<file path="config.mk">
export PLATFORM = asap7
export DESIGN_NAME = alu_issue_queue
export DESIGN_NICKNAME = d
export VERILOG_FILES = /design/src/rtl/alu_issue_queue.sv
export SDC_FILE = /design/constraint.sdc
export NUM_CORES = 1
export LEC_CHECK = 0
export BUFFER_PORTS_ARGS = -buffer_cell BUFx2_ASAP7_75t_R
export CORE_MARGIN = 1.2
export CORE_UTILIZATION = 61
export CORNER = WC
export CTS_BUF_LIST = BUFx4_ASAP7_75t_R
export DETAILED_ROUTE_END_ITERATION = 12
export GPL_TIMING_DRIVEN = 1
export MAX_ROUTING_LAYER = M5
export PLACE_DENSITY_LB_ADDON = 0.15
export SYNTH_ARGS = -nofsm -noshare
export SYNTH_HDL_FRONTEND = slang
export SYNTH_SLANG_ARGS = --single-unit
</file>
<file path="constraint.sdc">
# times in ps, capacitances in fF
create_clock -name i_clk -period 510 [get_ports i_clk]
set_clock_uncertainty 5 [all_clocks]
set_input_delay 0 -clock i_clk [delete_from_list [all_inputs] [get_ports i_clk]]
set_output_delay 0 -clock i_clk [all_outputs]
set_load 10 [all_outputs]
</file>
<file path="src/rtl/alu_issue_queue.sv">
// ---------------------------------------------------------------------------
// alu_issue_queue
//
// Command buffer and issue stage in front of the ALU. A producer pushes
// {op, operand A, operand B} commands over a valid/ready handshake into a
// DEPTH-entry FIFO. At most one command per cycle is popped onto the
// registered ALU-facing outputs. When the queue is empty, held or flushed,
// the op output is driven to NOP (0).
//
// Parameters
//   BITS      operand width (must match the ALU)
//   DEPTH     FIFO entries, power of 2, >= 2
//   CNT_BITS  width of the wrapping issued-command counter
//
// Ports
//   i_clk, i_rst               clock, synchronous active-high reset
//   i_valid / o_ready          producer handshake (o_ready = not full)
//   i_sel_op, i_op_a, i_op_b   command presented by the producer
//   i_hold                     stall: no pop this cycle
//   i_flush                    discard every queued command
//   o_sel_op, o_op_a, o_op_b   registered command to the ALU
//   o_issue                    outputs carry a command popped this cycle
//   o_count, o_empty, o_full   registered occupancy status
//   o_issued_cnt               wrapping count of issued commands
// ---------------------------------------------------------------------------
module alu_issue_queue #(
    parameter int BITS     = 8,
    parameter int DEPTH    = 4,
    parameter int CNT_BITS = 16
) (
    input  logic                       i_clk,
    input  logic                       i_rst,
    input  logic                       i_valid,
    output logic                       o_ready,
    input  logic [4:0]                 i_sel_op,
    input  logic [BITS-1:0]            i_op_a,
    input  logic [BITS-1:0]            i_op_b,
    input  logic                       i_hold,
    input  logic                       i_flush,
    output logic [4:0]                 o_sel_op,
    output logic [BITS-1:0]            o_op_a,
    output logic [BITS-1:0]            o_op_b,
    output logic                       o_issue,
    output logic [$clog2(DEPTH):0]     o_count,
    output logic                       o_empty,
    output logic                       o_full,
    output logic [CNT_BITS-1:0]        o_issued_cnt
);

    localparam int PTR_BITS = $clog2(DEPTH);
    localparam int CW       = PTR_BITS + 1;
    localparam int ENTRY_W  = 5 + 2 * BITS;

    // Entry layout: {op, a, b}
    logic [ENTRY_W-1:0]  mem [0:DEPTH-1];

    logic [PTR_BITS-1:0] wr_ptr_reg;
    logic [PTR_BITS-1:0] rd_ptr_reg;
    logic [CW-1:0]       count_reg;
    logic [CW-1:0]       count_next;

    logic [4:0]          sel_op_reg;
    logic [BITS-1:0]     op_a_reg;
    logic [BITS-1:0]     op_b_reg;
    logic                issue_reg;
    logic [CNT_BITS-1:0] issued_cnt_reg;

    logic                full;
    logic                empty;
    logic                push;
    logic                pop;
    logic [ENTRY_W-1:0]  head;

    // Status decoded only from the registered count, so o_ready never
    // depends combinationally on this cycle's pop.
    assign full  = (count_reg == CW'(DEPTH));
    assign empty = (count_reg == '0);

    // Flush wins over a same-cycle push: the handshake completes from the
    // producer's side but the command is dropped.
    assign push = i_valid && !full && !i_flush;
    assign pop  = !i_hold && !empty && !i_flush;

    assign head = mem[rd_ptr_reg];

    always_comb begin
        count_next = count_reg;
        case ({push, pop})
            2'b10:   count_next = count_reg + CW'(1);
            2'b01:   count_next = count_reg - CW'(1);
            default: count_next = count_reg;
        endcase
    end

    // Storage array: no reset, write-only from the push side.
    always_ff @(posedge i_clk) begin
        if (!i_rst && push) begin
            mem[wr_ptr_reg] <= {i_sel_op, i_op_a, i_op_b};
        end
    end

    // Pointers and occupancy. Pointers wrap naturally since DEPTH is 2^N.
    always_ff @(posedge i_clk) begin
        if (i_rst || i_flush) begin
            wr_ptr_reg <= '0;
            rd_ptr_reg <= '0;
            count_reg  <= '0;
        end else begin
            if (push) begin
                wr_ptr_reg <= wr_ptr_reg + PTR_BITS'(1);
            end
            if (pop) begin
                rd_ptr_reg <= rd_ptr_reg + PTR_BITS'(1);
            end
            count_reg <= count_next;
        end
    end

    // Issue register. On idle cycles the operands are left untouched to
    // avoid needless toggling on the ALU inputs; only the op goes to NOP.
    always_ff @(posedge i_clk) begin
        if (i_rst) begin
            sel_op_reg     <= '0;
            op_a_reg       <= '0;
            op_b_reg       <= '0;
            issue_reg      <= 1'b0;
            issued_cnt_reg <= '0;
        end else if (pop) begin
            sel_op_reg     <= head[ENTRY_W-1 -: 5];
            op_a_reg       <= head[2*BITS-1 -: BITS];
            op_b_reg       <= head[BITS-1:0];
            issue_reg      <= 1'b1;
            issued_cnt_reg <= issued_cnt_reg + CNT_BITS'(1);
        end else begin
            sel_op_reg     <= '0;
            issue_reg      <= 1'b0;
        end
    end

    assign o_ready      = !full;
    assign o_sel_op     = sel_op_reg;
    assign o_op_a       = op_a_reg;
    assign o_op_b       = op_b_reg;
    assign o_issue      = issue_reg;
    assign o_count      = count_reg;
    assign o_empty      = empty;
    assign o_full       = full;
    assign o_issued_cnt = issued_cnt_reg;

endmodule

</file>
==> flow_metrics.py, run 1 <==
metrics = {
    "outcome": {
        "status": "completed",
    },
    "cts": {
        "hold_buffers": 91,
        "cts_tree": "built",
        "cts-buffers-inserted": 17,
        "cts_setup_buffers": 0,
        "clock-sinks": 131,
        "root_buffer": "BUFx4",
        "clock_latency_ps": 107,
        "ctsResizeCount": 0,
        "cts_buffer_depth": 2,
        "htreeDepth": 4,
        "cts.clk_slew.worst_paths_ps": 31,
    },
    "final_layout": {
        "fillCellCount": 648,
        "antenna_cells": 0,
        "nets": 836,
        "largest_reg_flops": 84,
        "top_register": "mem",
        "drive_gt1_share_pct": 42.9,
        "regArea_um2": 38.2,
        "final_core_util_pct": 74.9,
        "area_growth_pct": 18.4,
        "multi_input_area_um2": 37.5,
    },
    "placement": {
        "place_congestion": 0.560,
        "io_buffer_count": 69,
        "dp_hpwl_um": 901,
    },
    "critical_path": {
        "rr_worst_depth": 8,
        "cp.arrival_ps": 573,
        "cp-end-kind": "flip-flop",
        "cp-start-kind": "flip-flop",
        "cp_max_fo": 42,
        "critPathKind": "flip-flop to flip-flop",
        "cp_data_required_time_ps": 608,
    },
    "synth": {
        "synthTopCellsByCount": "DFFHQNx1 (131), NAND2x1 (129), INVx1 (92)",
        "syn_inst": 657,
        "synthXorXnorAreaFrac_pct": 1.35,
        "yosysMostFrequentCell": "DFFHQNx1",
        "ys.flop_type": "DFFHQNx1",
        "ys_seq_area_share_pct": 45.9,
        "synthAdderAreaFrac_pct": 0,
        "synth_area_um2": 83.2,
        "synth.area.top_cells": "DFFHQNx1 (46%), NAND2x1 (14%), OA21x2 (8.8%), OA211x2 (6.6%), INVx1 (4.8%)",
        "ys_warn_count": 1,
        "synth-simple-area-share_pct": 24.8,
        "synth_cell_type_count": 23,
        "synth_compound_gate_area_share_pct": 18.9,
        "synth_fp_nets": 683,
        "synth_seq_cells": 131,
        "synth.avg_cell_area_um2": 0.127,
        "synth_comb_area_leader": "simple AND/OR/NAND/NOR gates",
        "synth_largest_area_cell": "DFFHQNx1",
        "async_flop_share_pct": 0,
        "synth_top_cell_area_share_pct": 45.9,
    },
    "route": {
        "vias": 5845,
        "drt_iter0_drc": 126,
        "vias_per_cell": 6.44,
        "avgRoutedWirePerCell_um": 1.65,
        "antenna_left": 0,
        "drc": 0,
        "wl_mm": 1.50,
        "first_pass_iters": 4,
    },
    "timing": {
        "finalSetupTns_ps": 0,
        "timing.final.crit_share_pct": 93.3,
        "relSlewSlack_pct": 31.9,
        "drv_slew": 0,
        "rsz0062_at_grt": "no",
        "fmax_mhz": 2100,
        "period_minus_slack_ps": 476,
        "tightest_slew_ps": 218,
        "hold_viol": 0,
        "setup_viol": 0,
        "holdWs_ps": 6.70,
    },
    "grt": {
        "grt_pass1_wl_mm": 2.50,
        "grtUsageTotal_pct": 12.6,
        "grt_max_degree": 45,
        "overflow": 0,
        "grt_pass1_vias": 5651,
    },
    "die": {
        "rows": 42,
        "initial_core_util_pct": 63.2,
        "die_h_um": 14.1,
        "io_pins": 70,
        "coreArea_um2": 132,
        "die_area_um2": 198,
        "fp.dieW_um": 14.1,
    },
    "power_and_ir_drop": {
        "power.density_nw_per_um2": 5210,
        "peakVddDrop_uv": 2150,
        "power.static_leakage_nw": 1280,
    },
    "worst_hold_path": {
        "min_path_type": "primary input to flip-flop",
        "hold_depth": 5,
    },
    "run": {
        "cap_violations": 0,
    },
}
[worst max-delay path, cell delays in order, from the launching register on]
cell and delay [ps]:
DFFHQNx1 84, BUFx2 48, NAND2x1 28, OA211x2 59, AND4x1 51, BUFx5 80
NOR2x1 36, AO21x1 38, BUFx2 29
[metal layers]
metal | track usage [%] | wire, um | share of wire [%]
M3 | 19.9 | 730 | 49
M5 | 3.26 | 48 | 3.2
M4 | 2.74 | 128 | 8.6
M6 | - | 0 | 0
M2 | 21.2 | 588 | 39
M7 | - | 0 | 0
[cell families (layout without fill, tap and decap cells)]
group	Yosys count	in the layout
flip-flops	131	131
buffers and inverters	138	304
AO/OA/AOI/OAI	149	149
XOR/XNOR	7	7
AND/OR/NAND/NOR	232	232
[stage by stage]
step | setup WS (ps) | instance area (um^2) | cells | power [mW]
detailed placement | 56.0 | 88.6 | 778 | 0.362
global route | 18.2 | 98.5 | 907 | 0.528
global placement | 64.9 | 88.6 | 778 | 0.361
finish | 34.4 | 98.5 | 907 | 0.514
CTS | 40.8 | 98.1 | 901 | 0.513
floorplan | 17.4 | 83.2 | 657 | 0.352
[power breakdown]
group,switching [mW],internal (mW)
Clock,0.0803,0.0638
Sequential,0.0150,0.269
Combinational,0.0311,0.0536
Total,0.126,0.386
[cell usage in the layout (no fill, tap or decap), types with 2 or more instances in the layout]
master / n
NOR2x1: 24
BUFx3: 2
OA21x2: 72
OR3x1: 23
XNOR2x2: 6
OR4x1: 9
NAND2x1: 129
AO21x1: 25
OR2x2: 3
OR5x1: 3
OAI21x1: 4
OA211x2: 47
AND2x2: 8
INVx1: 91
DFFHQNx1: 130
INVx2: 11
AND3x1: 28
BUFx6f: 4
BUFx2: 173
AND5x1: 2
BUFx4: 22
[worst paths after layout]
check,start,endpoint,slack [ps]
max,o_count[0],mem[0][19],34
min,i_op_b[4],mem[3][4],7
max reg2reg,o_count[0],mem[0][19],34
min reg2reg,mem[3][14],mem[3][14],93
[cell type report]
| type | instances | share of cell area (%) |
|---|---|---|
| Multi-Input combinational cell | 388 | 38.1 |
| Timing Repair Buffer | 180 | 13.7 |
| Clock buffer | 22 | 2.28 |
| Tap cell | 84 | 2.49 |
| Inverter | 92 | 4.10 |
| Clock inverter | 10 | 0.592 |
| Sequential cell | 131 | 38.8 |
Power figures use the tool's default switching activity.
==> run 2: changes to the inputs <==
==> constraint.sdc (replaced) <==
# times in ps, capacitances in fF
create_clock -name i_clk -period 510 [get_ports i_clk]
set_clock_uncertainty 5 [all_clocks]
set_input_delay 25.5 -clock i_clk [delete_from_list [all_inputs] [get_ports i_clk]]
set_output_delay 25.5 -clock i_clk [all_outputs]
set_load 10 [all_outputs]
==> run 2 against run 1 <==
  * Wire length decreased by 2.1%
  * Fmax increased by 0.19%
  * Register-to-register slack about the same
  * Final area decreased by 1.9%
  * Total power decreased by 2.1%
  * Critical path type unchanged
  * Die area unchanged
  * Non-clock buffer count decreased by 24
  * Hold slack improved by 1.6 ps
==> flow_metrics.py, run 2 (synthesized netlist as in run 1, its figures left out) <==
metrics = {
    "die": {
        "rows": 42,
        "initial_core_util_pct": 63.2,
        "die_h_um": 14.1,
        "fp.dieW_um": 14.1,
        "coreArea_um2": 132,
        "die_area_um2": 198,
        "io_pins": 70,
    },
    "final_layout": {
        "area_growth_pct": 16.1,
        "layout_common_cells": "BUFx2 (149), DFFHQNx1 (130), NAND2x1 (129)",
        "largest_reg_flops": 84,
        "multi_input_area_um2": 37.5,
        "final_core_util_pct": 73.4,
        "regArea_um2": 38.2,
        "fillCellCount": 661,
        "nets": 812,
        "layout_commonest_cell": "BUFx2",
        "antenna_cells": 0,
        "drive_gt1_share_pct": 41.0,
        "top_register": "mem",
    },
    "timing": {
        "hold_viol": 0,
        "finalSetupTns_ps": 0,
        "rsz0062_at_grt": "no",
        "drv_slew": 0,
        "tightest_slew_ps": 211,
        "setup_viol": 0,
        "relSlewSlack_pct": 34.1,
        "fmax_mhz": 2110,
        "timing.final.crit_share_pct": 93.1,
        "period_minus_slack_ps": 475,
    },
    "route": {
        "vias": 5866,
        "vias_per_cell": 6.66,
        "wl_mm": 1.47,
        "drt_iter0_drc": 70,
        "routed-wl-m4_um": 130,
        "route.m3.wl_um": 710,
        "drc": 0,
        "antenna_left": 0,
        "m2Wirelength_um": 581,
        "avgRoutedWirePerCell_um": 1.66,
        "first_pass_iters": 3,
    },
    "critical_path": {
        "cp.arrival_ps": 573,
        "critPathKind": "flip-flop to flip-flop",
        "max_stage_delay_ps": 84,
        "setup.worst_path.start": "o_count[0]",
        "cp_common_cell": "BUFx2",
        "cpLargestDelayFamily": "buffers and inverters",
        "cp_max_fo": 42,
        "cp_data_required_time_ps": 608,
        "crit_slowest_cell": "DFFHQNx1",
        "cp-end-kind": "flip-flop",
        "r2r-start": "o_count[0]",
        "critPathBufInv": 3,
        "cp-start-kind": "flip-flop",
        "crit_path_cell_trace": "BUFx2 > NAND2x1 > OA211x2 > AND4x1 > BUFx5 > NOR2x1 > AO21x1 > BUFx2",
    },
    "cts": {
        "clock-sinks": 131,
        "cts_buffer_depth": 2,
        "cts.clk_slew.worst_paths_ps": 32,
        "cts_tree": "built",
        "cts-buffers-inserted": 17,
        "clock_latency_ps": 107,
        "htreeDepth": 4,
        "ctsResizeCount": 0,
        "root_buffer": "BUFx4",
        "hold_buffers": 52,
        "cts_setup_buffers": 0,
    },
    "power_and_ir_drop": {
        "power.density_nw_per_um2": 5200,
        "finalPower_mw": 0.503,
        "power.static_leakage_nw": 1250,
        "peakVddDrop_uv": 2550,
    },
    "placement": {
        "io_buffer_count": 69,
        "place_congestion": 0.553,
        "dp_hpwl_um": 897,
    },
    "outcome": {
        "status": "completed",
    },
    "grt": {
        "overflow": 0,
        "grt_pass1_vias": 5335,
        "grt_max_degree": 45,
        "grt_pass1_wl_mm": 2.39,
        "grtUsageTotal_pct": 12.0,
    },
    "run": {
        "cap_violations": 0,
    },
    "worst_hold_path": {
        "hp-start": "i_op_a[6]",
        "min_path_type": "primary input to flip-flop",
    },
}
run 2: path summary, 6_finish.rpt:
kind         slack (ps)         end  cells after the start
max                  35  mem[0][16]                      8
min                   8  mem[0][14]                      4
max reg2reg          35  mem[0][16]                      8
min reg2reg          90   flip-flop                      2
run 2: power breakdown:
group	internal, mW	switching [mW]	leakage, nW	total, mW
combinational	0.0490	0.0294	814	0.0792
sequential	0.269	0.0149	393	0.284
clock	0.0610	0.0785	41.4	0.140
total	0.379	0.123	1250	0.503
run 2: layout make-up:
type                    instances  share of cell area, %
clock buffers                  21                   2.22
clock inverters                 9                  0.558
inverters                      92                   4.18
multi-input cells             388                   38.8
flip-flops and latches        131                   39.6
well taps                      84                   2.53
repair buffers                156                   12.1
run 2: worst register-to-register path: cells and delay by family, from the launching register on:
kind / cells / stage delay, ps
flip-flops: 1 / 84
buffers and inverters: 3 / 160
AND/OR/NAND/NOR: 3 / 124
AO/OA/AOI/OAI: 2 / 99
run 2: layer usage:
layer  vias up  GRT usage (%)  part of all wire, %
M7           -              -                    0
M6           0              -                    0
M5           0           3.16                  2.9
M4          44           2.60                  8.9
M3         303           18.4                   48
M2        3134           20.9                   40
M1        2385              -                    -
run 2: stage by stage:
step | instances | worst slack [ps] | area, um^2 | hold WS [ps]
global placement | 778 | 65.3 | 88.6 | 65.9
CTS | 860 | 46.3 | 95.1 | 0.455
detailed placement | 778 | 55.9 | 88.6 | 66.3
floorplan | 657 | 17.4 | 83.2 | 33.2
finish | 881 | 35.3 | 96.7 | 8.31
global route | 881 | 17.0 | 96.7 | 0.104
==> run 3: changes to the inputs <==
- CELL_PAD_IN_SITES_DETAIL_PLACEMENT: default -> 1
- CELL_PAD_IN_SITES_GLOBAL_PLACEMENT: default -> 2
- CORE_UTILIZATION: 61 -> 40
==> run 3 against run 2 <==
  * Hold slack better by 10 ps
  * Setup slack got worse by 5.9 ps
  * Wire length increased by 11%
  * Global-route usage down 2.8 points
  * Critical path type unchanged
==> flow_metrics.py, run 3 (synthesized netlist as in run 1, its figures left out) <==
metrics = {
    "outcome": {
        "status": "completed",
    },
    "timing": {
        "drv_slew": 0,
        "hold_viol": 0,
        "tightest_slew_ps": 239,
        "rsz0062_at_grt": "no",
        "timing.final.crit_share_pct": 94.2,
        "finalSetupTns_ps": 0,
        "fmax_mhz": 2080,
        "period_minus_slack_ps": 481,
        "setup_viol": 0,
        "relSlewSlack_pct": 25.2,
    },
    "run": {
        "cap_violations": 0,
    },
    "placement": {
        "dpl_cell_area_um2": 89.3,
        "dpl.cell_count": 802,
        "place_congestion": 0.573,
        "io_buffer_count": 69,
        "dp_hpwl_mm": 1.04,
    },
    "route": {
        "routed-wl-m4_um": 75,
        "m2Wirelength_um": 704,
        "antenna_left": 0,
        "wl_mm": 1.62,
        "route.m3.wl_um": 777,
        "drc": 0,
        "vias": 5743,
        "avgRoutedWirePerCell_um": 1.78,
        "drt_iter0_drc": 75,
        "first_pass_iters": 3,
        "vias_per_cell": 6.30,
    },
    "cts": {
        "cts.clk_slew.worst_paths_ps": 32,
        "cts_tree": "built",
        "cts_buffer_depth": 2,
        "root_buffer": "BUFx4",
        "ctsResizeCount": 0,
        "hold_buffers": 60,
        "cts_setup_buffers": 0,
        "clock_latency_ps": 108,
        "htreeDepth": 4,
        "clock-sinks": 131,
        "cts-buffers-inserted": 17,
    },
    "final_layout": {
        "top_register": "mem",
        "nets": 823,
        "final_core_util_pct": 48.5,
        "fin_area_um2": 97.8,
        "multi_input_area_um2": 37.5,
        "layout_commonest_cell": "BUFx2",
        "fillCellCount": 1407,
        "layout_common_cells": "BUFx2 (159), DFFHQNx1 (130), NAND2x1 (129)",
        "drive_gt1_share_pct": 41.8,
        "layout.cells.non_filler": 912,
        "antenna_cells": 0,
        "regArea_um2": 38.2,
        "largest_reg_flops": 84,
        "area_growth_pct": 17.5,
    },
    "power_and_ir_drop": {
        "peakVddDrop_uv": 1250,
        "power.density_nw_per_um2": 5170,
        "power.static_leakage_nw": 1250,
    },
    "die": {
        "die_h_um": 16.8,
        "fp.dieW_um": 16.8,
        "die_area_um2": 283,
        "initial_core_util_pct": 41.3,
        "rows": 52,
        "coreArea_um2": 202,
        "io_pins": 70,
    },
    "grt": {
        "grt_pass1_vias": 5594,
        "grtUsageTotal_pct": 9.25,
        "overflow": 0,
        "grt_pass1_wl_mm": 2.61,
        "grt_max_degree": 53,
    },
    "critical_path": {
        "critPathKind": "flip-flop to flip-flop",
        "cp.arrival_ps": 580,
        "cp_data_required_time_ps": 609,
        "crit_slowest_cell": "BUFx3",
        "crit_path_cell_trace": "BUFx2 > NAND2x1 > OA211x2 > AND4x1 > BUFx3 > NOR2x1 > AO21x1 > BUFx2",
        "cpLargestDelayFamily": "buffers and inverters",
        "cp_max_fo": 28,
        "cp_common_cell": "BUFx2",
        "max_stage_delay_ps": 86,
        "cp-start-kind": "flip-flop",
        "critPathBufInv": 3,
        "cp-end-kind": "flip-flop",
    },
    "worst_hold_path": {
        "min_path_type": "primary input to flip-flop",
    },
}
## run 3: changes by cell type in the layout (fill, tap and decap cells not counted), sizes merged
cell  change
INV       +1
BUF      +10
## run 3: path summary, 6_finish.rpt
kind              startpoint    endpoint  slack [ps]  cells after the start
setup / recovery  o_count[0]  mem[0][19]          29                      8
hold / removal         i_rst     o_issue          18                      4
setup reg to reg  o_count[0]  mem[0][19]          29                      8
hold reg to reg    o_op_a[4]   o_op_a[4]          92                      2
## run 3: per-stage QoR
step	hold WS, ps	setup slack (ps)	power, mW
after global routing	16.8	14.1	0.523
after CTS	0.305	35.8	0.507
final	18.4	29.4	0.506
after global placement	66.1	59.0	0.361
after floorplan	33.2	17.4	0.352
after detailed placement	66.5	51.3	0.363
## run 3: layer usage
| metal | share of wire (%) | vias to the layer above | GRT usage, % |
|---|---|---|---|
| M1 | - | 2407 | - |
| M2 | 43 | 3107 | 16.1 |
| M3 | 48 | 170 | 14.2 |
| M4 | 4.6 | 59 | 1.84 |
| M5 | 3.9 | 0 | 2.58 |
| M6 | 0 | 0 | - |
| M7 | 0 | - | - |
## run 3: final cells by class
class,instances,area share (%)
Sequential cell,131,39.1
Multi-Input combinational cell,388,38.4
Timing Repair Buffer,167,12.6
Inverter,92,4.13
Tap cell,104,3.10
Clock buffer,20,2.09
Clock inverter,10,0.611
## run 3: where the power goes
group,total (mW),leakage [nW],internal [mW],switching [mW]
Sequential,0.284,393,0.269,0.0149
Clock,0.140,40.4,0.0587,0.0812
Combinational,0.0816,819,0.0508,0.0301
Total,0.506,1250,0.378,0.126
## run 3: worst min-delay path, stage by stage
cell and delay (ps):
BUFx2 19, BUFx2 35, BUFx2 35, NOR2x1 34
